$ cat config.mk
export PLATFORM = asap7
export DESIGN_NAME = adc_link_align_seq
export DESIGN_NICKNAME = d
export VERILOG_FILES = /design/src/rtl/adc_link_align_seq.sv
export SDC_FILE = /design/constraint.sdc
export NUM_CORES = 1
export LEC_CHECK = 0
export ABC_CLOCK_PERIOD_IN_PS = 507
export BUFFER_PORTS_ARGS = -buffer_cell BUFx2_ASAP7_75t_R
export CORE_ASPECT_RATIO = 1.5
export CORE_MARGIN = 2
export CORE_UTILIZATION = 30
export CORNER = WC
export CTS_BUF_LIST = BUFx8_ASAP7_75t_R BUFx16f_ASAP7_75t_R
export CTS_CLUSTER_SIZE = 25
export DETAILED_ROUTE_END_ITERATION = 7
export GPL_TIMING_DRIVEN = 0
export REMOVE_ABC_BUFFERS = 1
export SLEW_MARGIN = 10
export SYNTH_ARGS = -nofsm -noshare
export SYNTH_HDL_FRONTEND = slang
export SYNTH_SLANG_ARGS = --single-unit
$ cat constraint.sdc
# times in ps, capacitances in fF
create_clock -name CtrlClkDiv -period 507 [get_ports CtrlClkDiv]
set_clock_uncertainty 20 [all_clocks]
set_input_delay 25.35 -clock CtrlClkDiv [delete_from_list [all_inputs] [get_ports CtrlClkDiv]]
set_output_delay 25.35 -clock CtrlClkDiv [all_outputs]
set_load 10 [all_outputs]
$ cat src/rtl/adc_link_align_seq.sv
`default_nettype none
// =============================================================================
// Module      : adc_link_align_seq
// Description : Bring-up sequencer for one ADC LVDS link: SERDES reset, bit-clock
//               and frame alignment, lock qualification, loss detection, retry.
// Revision    : 1.0 - initial release
// =============================================================================
module adc_link_align_seq #(
    parameter int ADC_BITS       = 14,
    parameter int RST_CYCLES     = 16,
    parameter int BITCLK_TIMEOUT = 4096,
    parameter int FRM_TIMEOUT    = 2048,
    parameter int SETTLE_CYCLES  = 64,
    parameter int DROP_FILTER    = 4,
    parameter int MAX_RETRIES    = 3
) (
    input  logic       CtrlClkDiv,
    input  logic       CtrlRst,
    input  logic       Enable,
    input  logic       Retrain,
    input  logic       BitClkDone,
    input  logic       FrmAlignDone,
    input  logic       FrmBitslip,
    output logic       SerdesRst,
    output logic       LinkUp,
    output logic       LinkFail,
    output logic [3:0] RetryCnt,
    output logic [7:0] BitslipCnt,
    output logic [7:0] LossCnt,
    output logic [2:0] State
);

    localparam int c_TMAX_A   = (RST_CYCLES > BITCLK_TIMEOUT) ? RST_CYCLES : BITCLK_TIMEOUT;
    localparam int c_TMAX     = (c_TMAX_A > FRM_TIMEOUT) ? c_TMAX_A : FRM_TIMEOUT;
    localparam int c_TIMER_W  = $clog2(c_TMAX + 1);
    localparam int c_SETTLE_W = $clog2(SETTLE_CYCLES + 1);
    localparam int c_DROP_W   = $clog2(DROP_FILTER + 1);

    localparam logic [c_TIMER_W-1:0]  c_RST_LAST    = c_TIMER_W'(RST_CYCLES - 1);
    localparam logic [c_TIMER_W-1:0]  c_BITCLK_LAST = c_TIMER_W'(BITCLK_TIMEOUT - 1);
    localparam logic [c_TIMER_W-1:0]  c_FRM_LAST    = c_TIMER_W'(FRM_TIMEOUT - 1);
    localparam logic [c_TIMER_W-1:0]  c_TIMER_MAX   = '1;
    localparam logic [c_SETTLE_W-1:0] c_SETTLE_LAST = c_SETTLE_W'(SETTLE_CYCLES - 1);
    localparam logic [c_DROP_W-1:0]   c_DROP_LAST   = c_DROP_W'(DROP_FILTER - 1);
    localparam logic [7:0]            c_SLIP_MAX    = 8'(2 * ADC_BITS);
    localparam logic [3:0]            c_MAX_RETRY   = 4'(MAX_RETRIES);

    typedef enum logic [2:0] {
        S_IDLE        = 3'd0,
        S_RST_SERDES  = 3'd1,
        S_WAIT_BITCLK = 3'd2,
        S_WAIT_FRAME  = 3'd3,
        S_SETTLE      = 3'd4,
        S_LOCKED      = 3'd5,
        S_RETRY       = 3'd6,
        S_FAIL        = 3'd7
    } state_t;

    state_t                r_state, w_stateNext;
    logic [c_TIMER_W-1:0]  r_timer, w_timerNext;
    logic [c_SETTLE_W-1:0] r_settleCnt, w_settleNext;
    logic [c_DROP_W-1:0]   r_dropCnt, w_dropNext;
    logic [3:0]            r_retryCnt, w_retryNext;
    logic [7:0]            r_bitslipCnt, w_bitslipNext;
    logic [7:0]            r_lossCnt, w_lossNext;
    logic                  r_serdesRst, r_linkUp, r_linkFail;
    logic                  w_frmAbort;

    always_ff @(posedge CtrlClkDiv) begin
        if (CtrlRst) begin
            r_state      <= S_IDLE;
            r_timer      <= '0;
            r_settleCnt  <= '0;
            r_dropCnt    <= '0;
            r_retryCnt   <= '0;
            r_bitslipCnt <= '0;
            r_lossCnt    <= '0;
            r_serdesRst  <= 1'b1;
            r_linkUp     <= 1'b0;
            r_linkFail   <= 1'b0;
        end else begin
            r_state      <= w_stateNext;
            r_timer      <= w_timerNext;
            r_settleCnt  <= w_settleNext;
            r_dropCnt    <= w_dropNext;
            r_retryCnt   <= w_retryNext;
            r_bitslipCnt <= w_bitslipNext;
            r_lossCnt    <= w_lossNext;
            // Outputs are registered copies of the decode of the next state
            r_serdesRst  <= (w_stateNext == S_IDLE) || (w_stateNext == S_RST_SERDES) ||
                            (w_stateNext == S_FAIL);
            r_linkUp     <= (w_stateNext == S_LOCKED);
            r_linkFail   <= (w_stateNext == S_FAIL);
        end
    end

    always_comb begin
        w_stateNext   = r_state;
        w_timerNext   = (r_timer == c_TIMER_MAX) ? r_timer : r_timer + 1'b1;
        w_settleNext  = r_settleCnt;
        w_dropNext    = r_dropCnt;
        w_retryNext   = r_retryCnt;
        w_lossNext    = r_lossCnt;
        w_bitslipNext = r_bitslipCnt;
        // One timer spans WAIT_FRAME and SETTLE so glitchy alignment cannot extend an attempt
        w_frmAbort    = !BitClkDone || (r_bitslipCnt > c_SLIP_MAX) || (r_timer == c_FRM_LAST);

        if (!Enable) begin
            w_stateNext = S_IDLE;
            w_retryNext = '0;
            w_timerNext = '0;
        end else if (Retrain && (r_state != S_IDLE)) begin
            w_stateNext = S_RST_SERDES;
            w_retryNext = '0;
            w_timerNext = '0;
        end else begin
            case (r_state)
                S_IDLE: begin
                    w_stateNext = S_RST_SERDES;
                    w_timerNext = '0;
                end
                S_RST_SERDES: begin
                    if (r_timer == c_RST_LAST) begin
                        w_stateNext = S_WAIT_BITCLK;
                        w_timerNext = '0;
                    end
                end
                S_WAIT_BITCLK: begin
                    if (BitClkDone) begin
                        w_stateNext = S_WAIT_FRAME;
                        w_timerNext = '0;
                    end else if (r_timer == c_BITCLK_LAST) begin
                        w_stateNext = S_RETRY;
                    end
                end
                S_WAIT_FRAME: begin
                    if (w_frmAbort) begin
                        w_stateNext = S_RETRY;
                    end else if (FrmAlignDone) begin
                        w_stateNext  = S_SETTLE;
                        w_settleNext = c_SETTLE_W'(1);
                    end
                end
                S_SETTLE: begin
                    if (w_frmAbort) begin
                        w_stateNext = S_RETRY;
                    end else if (!FrmAlignDone) begin
                        w_stateNext  = S_WAIT_FRAME;
                        w_settleNext = '0;
                    end else if (r_settleCnt == c_SETTLE_LAST) begin
                        w_stateNext = S_LOCKED;
                        w_dropNext  = '0;
                    end else begin
                        w_settleNext = r_settleCnt + 1'b1;
                    end
                end
                S_LOCKED: begin
                    if (!BitClkDone || (!FrmAlignDone && (r_dropCnt == c_DROP_LAST))) begin
                        w_stateNext = S_RST_SERDES;
                        w_timerNext = '0;
                        w_retryNext = '0;
                        w_lossNext  = (r_lossCnt == 8'hFF) ? r_lossCnt : r_lossCnt + 8'd1;
                    end else if (FrmAlignDone) begin
                        w_dropNext = '0;
                    end else begin
                        w_dropNext = r_dropCnt + 1'b1;
                    end
                end
                S_RETRY: begin
                    if (r_retryCnt == c_MAX_RETRY) begin
                        w_stateNext = S_FAIL;
                    end else begin
                        w_stateNext = S_RST_SERDES;
                        w_timerNext = '0;
                        w_retryNext = (r_retryCnt == 4'hF) ? r_retryCnt : r_retryCnt + 4'd1;
                    end
                end
                S_FAIL: begin
                    w_stateNext = S_FAIL;
                end
                default: begin
                    w_stateNext = S_IDLE;
                end
            endcase
        end

        // A slip seen on an aborting cycle still counts; every new attempt starts from zero
        if (((r_state == S_WAIT_FRAME) || (r_state == S_SETTLE)) && FrmBitslip &&
            (r_bitslipCnt != 8'hFF)) begin
            w_bitslipNext = r_bitslipCnt + 8'd1;
        end
        if (w_stateNext == S_RST_SERDES) begin
            w_bitslipNext = '0;
        end
    end

    assign SerdesRst  = r_serdesRst;
    assign LinkUp     = r_linkUp;
    assign LinkFail   = r_linkFail;
    assign RetryCnt   = r_retryCnt;
    assign BitslipCnt = r_bitslipCnt;
    assign LossCnt    = r_lossCnt;
    assign State      = r_state;

endmodule
`default_nettype wire

==> results of run 1 <==
cells in the mapped netlist:
cell      number  area (sq um)
DFFHQNx1      49          14.3
INVx1         45          1.97
AND3x1        25          2.19
NAND2x1       23          2.01
NOR2x1        22          1.92
OR3x1         20          1.75
AO21x1        16          1.40
OR4x1         16          1.63
AND2x2        15          1.31
OR2x2         14          1.22
OA21x2        12          1.22
OAI21x1       11          1.28
AND4x1        10          1.02
AOI21x1        9          1.05
BUFx2          8         0.583
OA211x2        8         0.933
BUFx3          5         0.437
OA31x2         3         0.656
XNOR2x2        3         0.481
AOI211x1       2         0.350
BUFx6f         2         0.292
NAND3x1        2         0.321
OR5x1          2         0.233
XOR2x2         2         0.321
AND4x2         1         0.117
AND5x1         1         0.117
AO22x1         1         0.131
AO32x1         1         0.117
BUFx5          1         0.117
INVx3          1        0.0729
NOR3x1         1         0.160
OA22x2         1         0.146
OR5x2          1         0.131
XNOR2x1        1         0.175
path summary, 6_finish.rpt:
check / endpoint / startpoint / slack, ps
worst max-delay path: LossCnt[6]$_SDFFE_PP0P_ / State[2]$_SDFF_PP0_ / 1
worst min-delay path: r_settleCnt[1]$_SDFFE_PP0P_ / CtrlRst / 6
worst max register to register: LossCnt[6]$_SDFFE_PP0P_ / State[2]$_SDFF_PP0_ / 1
worst min register to register: r_settleCnt[6]$_SDFFE_PP0P_ / r_settleCnt[6]$_SDFFE_PP0P_ / 66
cells by family after synthesis:
logic type	Yosys count	share of synthesized area
DFF	49	0.356
buffers and inverters	62	0.0864
and+or+nand+nor	153	0.352
AOI/OAI and AO/OA	64	0.181
xor gates and xnor gates	6	0.0243
worst reg2reg max path, stage by stage, from the launching register on:
cell and delay, ps:
DFFHQNx2 109, BUFx3 43, OR3x1 48, OR4x1 78, OR5x1 85, OR2x2 47
NAND2x1 16, OA211x2 42
registers in the layout (all words and copies together), names as in the netlist:
| signal | count |
|---|---|
| LossCnt | 8 |
| LinkUp | 1 |
| RetryCnt | 4 |
| State | 3 |
| r_settleCnt | 7 |
| r_dropCnt | 3 |
| BitslipCnt | 8 |
| SerdesRst | 1 |
| r_timer | 13 |
| LinkFail | 1 |
through the flow:
stage               utilization  TNS (ps)  cells
floorplan                     -     -1589    318
global placement          0.342      -934    452
detailed placement        0.342      -972    452
CTS                       0.373         0    494
global route              0.385     -24.7    511
finish                    0.385         0    511
final cells by class:
type	count	area, sq um
clock buffers	6	1.05
clock inverters	2	0.117
fillers	673	79.1
inverters	46	2.06
multi-input cells	223	22.7
flip-flops and latches	49	14.3
well taps	102	2.97
repair buffers	83	6.33
layer usage:
| layer | GRT usage | share of wire | vias up |
|---|---|---|---|
| M1 | - | - | 1279 |
| M2 | 0.0751 | 0.35 | 1664 |
| M3 | 0.0962 | 0.56 | 100 |
| M4 | 0.00990 | 0.047 | 32 |
| M5 | 0.0162 | 0.037 | 0 |
| M6 | 0 | 0 | 0 |
| M7 | 0 | 0 | - |
where the power goes:
part | internal [mW] | total, mW | switching, mW
combinational | 0.00365 | 0.00957 | 0.00539
clock | 0.0324 | 0.0614 | 0.0290
sequential | 0.0902 | 0.0905 | 0.000146
timing repair:
| action | in CTS | in global routing |
|---|---|---|
| resized for setup | 8 | 8 |
| hold buffers | 1 | 0 |
| setup endpoints to repair | 25 | 17 |
| setup buffers | 33 | 17 |
| pin swaps | 14 | 18 |
| hold endpoints to repair | 6 | 0 |
==> results.cfg, run 1 <==
[yosys]
yosysSeqAreaShare = 0.356
netlist_area_sq_um = 40.2
synth.avg_cell_area_sq_um = 0.120
ys_ff_latch = 49
ys_warn_count = 1
ys_types = 34
postSynthCellCount = 334

[timing]
holdWs_ps = 6.41
slew_viol_final = 0
setup_ws_ps = 1.13
grt_setup_unrepaired = yes
fmax_mhz = 1980
timing.final.crit_share = 0.998
tightest_slew_ps = 164
min_period_ps = 506
hold_viol = 0
slew_headroom = 0.489
finalSetupViolations = 0

[grt]
globalRouteOverflowTotal = 0
grt_pass1_wl_um = 1340
grtUsageTotal = 0.0412
grt_max_degree = 16
grt_pass1_vias = 2930

[worst_setup_path]
critPathTopFamily = simple AND/OR/NAND/NOR gates
endpoint_kind = flop
required_ps = 537
critPathLaunchType = flop
cp.depth = 7
r2r_cells = 7
critPathBufInv = 1
crit_type = flop to flop
cp_slowest_cell = DFFHQNx2
critPathArrivalTime_ps = 536
cp_slowest_stage_delay_ps = 109
cp_cell_sequence = BUFx3, OR3x1, OR4x1, OR5x1, OR2x2, NAND2x1, OA211x2
path_max_fanout = 4

[cells_and_area]
areaGrowthSynthToFinish_pct = 23.3
antenna_cells = 0
final_area_sq_um = 49.5
finalNetCount = 415
drive_gt1_frac = 0.396
final_cell_mix = 76 x BUFx2, 46 x DFFHQNx1, 45 x INVx1, 24 x AND3x1, 23 x NAND2x1
final_common_cell = BUFx2

[clock_network]
clock_latency_ps = 70
cts_sinks = 49
numCtsBuffers = 5
cts_tree = done
path_clk_slew_ps = 26
cts_max_level = 2
clock-root-buffer = BUFx8
cts_max_path_buffers = 2

[placed_design]
pre_cts_ws_ps = -86.9
post-dp-hpwl_um = 602
globalplace.congestion = 0.542
io_buffer_count = 32
place_area_sq_um = 44.0

[pwr]
p_per_area_nw_per_um2 = 3260
p_leak_nw = 679
power.total_mw = 0.161
peakVddDrop_v = 0.00133

[route]
final_antenna_net_count = 0
m3_length_um = 471
wl_per_cell_um = 1.64
wirelength_um = 836
drt_iter0_drc = 75
wl_m4_um = 39
routedLengthm2_um = 294
drc = 0
viasPerCell = 6.02
first_pass_iters = 2
vias = 3075

[outcome]
status = finished, final reports clean

[die]
die_y_um = 18.2
ioPinCount = 33
die_area_sq_um = 244
initial_utilization = 0.312
rows = 51
die_x_um = 13.4
core-area_sq_um = 129

[run]
max_cap_violations = 0

[hold_path]
min_path_cells = 3
holdCritPathClass = input pin to flop
(Power assumes the default switching activity.)
==> run 2, diff against run 1 <==
ABC_CLOCK_PERIOD_IN_PS = 510   (was 507)
clock period = 510 ps   (was 507 ps; I/O delays follow)
==> results.cfg, run 2 (synthesized netlist as in run 1, its figures left out) <==
[timing]
holdWs_ps = 8.20
setup_ws_ps = 1.20
slew_headroom = 0.489
slew_viol_final = 0
fmax_mhz = 1970
tightest_slew_ps = 164
grt_setup_unrepaired = yes
setup-tns-final_ps = 0
hold_viol = 0
finalSetupViolations = 0
min_period_ps = 509
timing.final.crit_share = 0.998

[worst_setup_path]
r2r_cells = 7
path_max_fanout = 9
critPathArrivalTime_ps = 539
crit_type = flop to flop
endpoint_kind = flop
required_ps = 540
ff2ff_setup_slack_ps = 1
reg2reg_from = State[0]$_SDFF_PP0_
r2r_end = LossCnt[6]$_SDFFE_PP0P_
critPathLaunchType = flop

[grt]
grtUsageTotal = 0.0411
globalRouteOverflowTotal = 0
grt_max_degree = 16
grt_pass1_vias = 2918
grt_pass1_wl_um = 1330

[placed_design]
pre_cts_ws_ps = -83.9
io_buffer_count = 32
globalplace.congestion = 0.542
place_area_sq_um = 44.0
post-dp-hpwl_um = 602

[pwr]
seqPwrFrac = 0.561
p_int_mw = 0.125
peakVddDrop_v = 0.00132
swShare = 0.214
p_leak_nw = 672
switchingPower_mw = 0.0343
combPwrFrac = 0.058
p_clk_frac = 0.381
p_per_area_nw_per_um2 = 3260

[cells_and_area]
areaGrowthSynthToFinish_pct = 22.6
final_cell_mix = 73 x BUFx2, 46 x DFFHQNx1, 45 x INVx1, 24 x AND3x1, 23 x NAND2x1
drive_gt1_frac = 0.389
finalNetCount = 412
antenna_cells = 0
largest-register = r_timer
final_common_cell = BUFx2
largest_reg_flops = 13
utilization = 0.383
nFillCells = 664
final_area_sq_um = 49.2

[clock_network]
clock-root-buffer = BUFx8
cts_tree = done
clock_latency_ps = 70
numCtsBuffers = 5
cts_sinks = 49
path_clk_slew_ps = 26
cts_max_level = 2
cts_max_path_buffers = 2

[die]
initial_utilization = 0.312
die_area_sq_um = 244
die_x_um = 13.4
ioPinCount = 33
die_y_um = 18.2
rows = 51
core-area_sq_um = 129

[run]
max_cap_violations = 0

[hold_path]
holdCritPathClass = input pin to flop
min_path_cells = 3
min_from = CtrlRst
hold_end = r_settleCnt[1]$_SDFFE_PP0P_

[route]
vias = 3076
drc = 0
wirelength_um = 838
first_pass_iters = 4
viasPerCell = 6.06
drt_iter0_drc = 57
final_antenna_net_count = 0
wl_per_cell_um = 1.65

[outcome]
status = finished, final reports clean
-- run 2: cell count changes in the layout (fill, tap and decap cells not counted), sizes merged --
cell / before / now
BUF: 89 / 86
-- run 2: worst max path at each step --
| stage | startpoint | to | slack [ps] |
|---|---|---|---|
| final | State[0]$_SDFF_PP0_ | LossCnt[6]$_SDFFE_PP0P_ | 1 |
| after floorplan | State[1]$_SDFF_PP0_ | LossCnt[6]$_SDFFE_PP0P_ | -100 |
| after global routing | State[2]$_SDFF_PP0_ | BitslipCnt[3]$_SDFFE_PP0P_ | -8 |
| after CTS | State[2]$_SDFF_PP0_ | LossCnt[6]$_SDFFE_PP0P_ | -2 |
| after detailed placement | State[0]$_SDFF_PP0_ | LossCnt[6]$_SDFFE_PP0P_ | -84 |
| after global placement | State[0]$_SDFF_PP0_ | LossCnt[6]$_SDFFE_PP0P_ | -82 |
-- run 2: what timing repair did --
action                                  in CTS  in global routing
pin swaps                                   10                 16
hold buffers                                 1                  0
setup buffers                               31                 16
endpoints found under the setup margin      25                 18
endpoints found under the hold margin        6                  0
gates resized for setup                      6                  7
-- run 2: stage by stage --
| stage | power, mW | cells |
|---|---|---|
| after floorplan | 0.0984 | 318 |
| after global placement | 0.101 | 452 |
| after detailed placement | 0.101 | 452 |
| after CTS | 0.161 | 492 |
| after global routing | 0.164 | 508 |
| final | 0.160 | 508 |
-- run 2: layer usage --
metal | wire length [um] | up-vias | track usage | part of all wire
M1 | - | 1274 | - | -
M2 | 295 | 1673 | 0.0748 | 0.35
M3 | 472 | 96 | 0.0958 | 0.56
M4 | 39 | 33 | 0.00990 | 0.047
M5 | 31 | 0 | 0.0164 | 0.037
M6 | 0 | 0 | 0 | 0
M7 | 0 | - | 0 | 0
-- run 2: final cells by class --
| cell class | count | area [sq um] | area share |
|---|---|---|---|
| Timing Repair Buffer | 80 | 6.05 | 0.123 |
| Clock buffer | 6 | 1.05 | 0.0213 |
| Inverter | 46 | 2.06 | 0.0418 |
| Sequential cell | 49 | 14.3 | 0.291 |
| Tap cell | 102 | 2.97 | 0.0604 |
| Clock inverter | 2 | 0.117 | 0.00237 |
| Multi-Input combinational cell | 223 | 22.7 | 0.460 |
-- run 2: power groups by stage --
stage | logic, mW | clock network (mW) | registers, mW
2_1_floorplan | 0.00502 | 0 | 0.0934
3_3_place_gp | 0.00732 | 0 | 0.0935
3_5_place_dp | 0.00737 | 0 | 0.0935
4_1_cts | 0.00842 | 0.0627 | 0.0899
5_1_grt | 0.00974 | 0.0648 | 0.0899
6_report | 0.00930 | 0.0611 | 0.0900
-- run 2: critical path: stages (launching register included) --
cell      delay [ps]
DFFHQNx2         103
BUFx6f            42
OR3x1             57
OR4x1             76
OR5x1             85
OR2x2             47
NAND2x1           16
OA211x2           42
==> run 3, diff against run 2 <==
CORE_UTILIZATION = 43   (was 30)
==> results.cfg, run 3 (synthesized netlist as in run 1, its figures left out) <==
[clock_network]
cts_max_path_buffers = 2
clock-root-buffer = BUFx8
numCtsBuffers = 5
path_clk_slew_ps = 27
cts_sinks = 49
cts_tree = done
clock_latency_ps = 70
cts_max_level = 2

[cells_and_area]
final_cell_mix = 77 x BUFx2, 46 x DFFHQNx1, 44 x INVx1, 24 x AND3x1, 22 x NAND2x1
fin_cells = 499
final_area_sq_um = 49.8
drive_gt1_frac = 0.404
largest_reg_flops = 13
final_common_cell = BUFx2
seq_area_sq_um = 14.3
utilization = 0.548
nFillCells = 522
largest-register = r_timer
finalNetCount = 419
areaGrowthSynthToFinish_pct = 23.9
multi_input_area_sq_um = 22.7
antenna_cells = 0

[timing]
setup-tns-final_ps = 0
grt_setup_unrepaired = yes
setup_ws_ps = 7.20
hold_viol = 0
slew_viol_final = 0
slew_headroom = 0.506
holdWs_ps = 2.94
min_period_ps = 503
tightest_slew_ps = 158
fmax_mhz = 1990
timing.final.crit_share = 0.986
finalSetupViolations = 0

[outcome]
status = finished, final reports clean

[grt]
grt_pass1_vias = 2940
grt_max_degree = 16
grtUsageTotal = 0.0519
grt_pass1_wl_um = 1290
globalRouteOverflowTotal = 0

[route]
first_pass_iters = 4
wirelength_um = 807
vias = 3082
drc = 0
final_antenna_net_count = 0
wl_per_cell_um = 1.62
wl_m4_um = 51
drt_iter0_drc = 83
viasPerCell = 6.18
routedLengthm2_um = 293
m3_length_um = 438

[placed_design]
post-dp-hpwl_um = 576
pre_cts_ws_ps = -84.6
globalplace.congestion = 0.547
io_buffer_count = 32
place_area_sq_um = 43.6
dp_cells = 436

[die]
core-area_sq_um = 90.9
die_x_um = 11.9
initial_utilization = 0.442
die_y_um = 15.8
ioPinCount = 33
rows = 43
die_area_sq_um = 188

[worst_setup_path]
endpoint_kind = flop
cp_cell_sequence = BUFx6f, BUFx2, OR3x1, AO21x1, OA211x2, OR2x2, OR3x1, AO32x1
cp_common_cell = OR3x1
reg2reg_from = State[0]$_SDFF_PP0_
required_ps = 556
critPathBufInv = 2
ff2ff_setup_slack_ps = 7
r2r_cells = 8
r2r_end = r_dropCnt[1]$_SDFFE_PP0P_
cp_slowest_cell = DFFHQNx2
crit_type = flop to flop
critPathTopFamily = compound AO/OA/AOI/OAI gates
path_max_fanout = 8
critPathArrivalTime_ps = 549
critPathLaunchType = flop
cp_slowest_stage_delay_ps = 100

[run]
max_cap_violations = 0

[hold_path]
min_from = CtrlRst
hold_end = r_settleCnt[1]$_SDFFE_PP0P_
holdCritPathClass = input pin to flop
min_path_cells = 3

[pwr]
power.total_mw = 0.172
peakVddDrop_v = 0.00152
p_leak_nw = 698
p_per_area_nw_per_um2 = 3450
-- run 3: how the worst max path moves through the flow --
stage                                 end              startpoint  cells after the start  slack [ps]
3_3_place_gp      LossCnt[6]$_SDFFE_PP0P_     State[0]$_SDFF_PP0_                      7         -85
6_report        r_dropCnt[1]$_SDFFE_PP0P_     State[0]$_SDFF_PP0_                      8           7
3_5_place_dp      LossCnt[6]$_SDFFE_PP0P_     State[1]$_SDFF_PP0_                      7         -85
4_1_cts           LossCnt[6]$_SDFFE_PP0P_     State[2]$_SDFF_PP0_                      7        -0.2
2_1_floorplan     LossCnt[6]$_SDFFE_PP0P_     State[1]$_SDFF_PP0_                      7        -100
5_1_grt        BitslipCnt[3]$_SDFFE_PP0P_  r_timer[10]$_SDFF_PP0_                      7          -2
-- run 3: layout make-up --
cell class	instances	area share
repair buffers	87	0.135
inverters	46	0.0413
multi-input cells	223	0.456
well taps	86	0.0504
clock inverters	1	0.00146
flip-flops and latches	49	0.288
clock buffers	7	0.0275
-- run 3: per-layer routing --
layer  track usage  vias to the layer above  part of all wire
M7               0                        -                 0
M6               0                        0                 0
M5          0.0169                        0             0.030
M4          0.0173                       32             0.063
M3           0.116                      118              0.54
M2           0.100                     1644              0.36
M1               -                     1288                 -
-- run 3: repair_timing --
action / 4_1_cts / 5_1_grt
endpoints found under the setup margin: 25 / 20
resized for setup: 7 / 6
endpoints found under the hold margin: 6 / 0
hold buffers: 1 / 0
pin swaps: 11 / 25
setup buffers: 28 / 26
-- run 3: worst register-to-register path, stage delays in order (launching register included) --
cell      delay [ps]
DFFHQNx2         100
BUFx6f            41
BUFx2             40
OR3x1             44
AO21x1            43
OA211x2           70
OR2x2             50
OR3x1             46
AO32x1            47
-- run 3: power breakdown --
| group | total, mW | leakage [nW] | internal [mW] | switching, mW |
|---|---|---|---|---|
| Sequential | 0.0899 | 125 | 0.0897 | 0.000123 |
| Clock | 0.0727 | 27.9 | 0.0423 | 0.0304 |
| Combinational | 0.00921 | 545 | 0.00337 | 0.00529 |
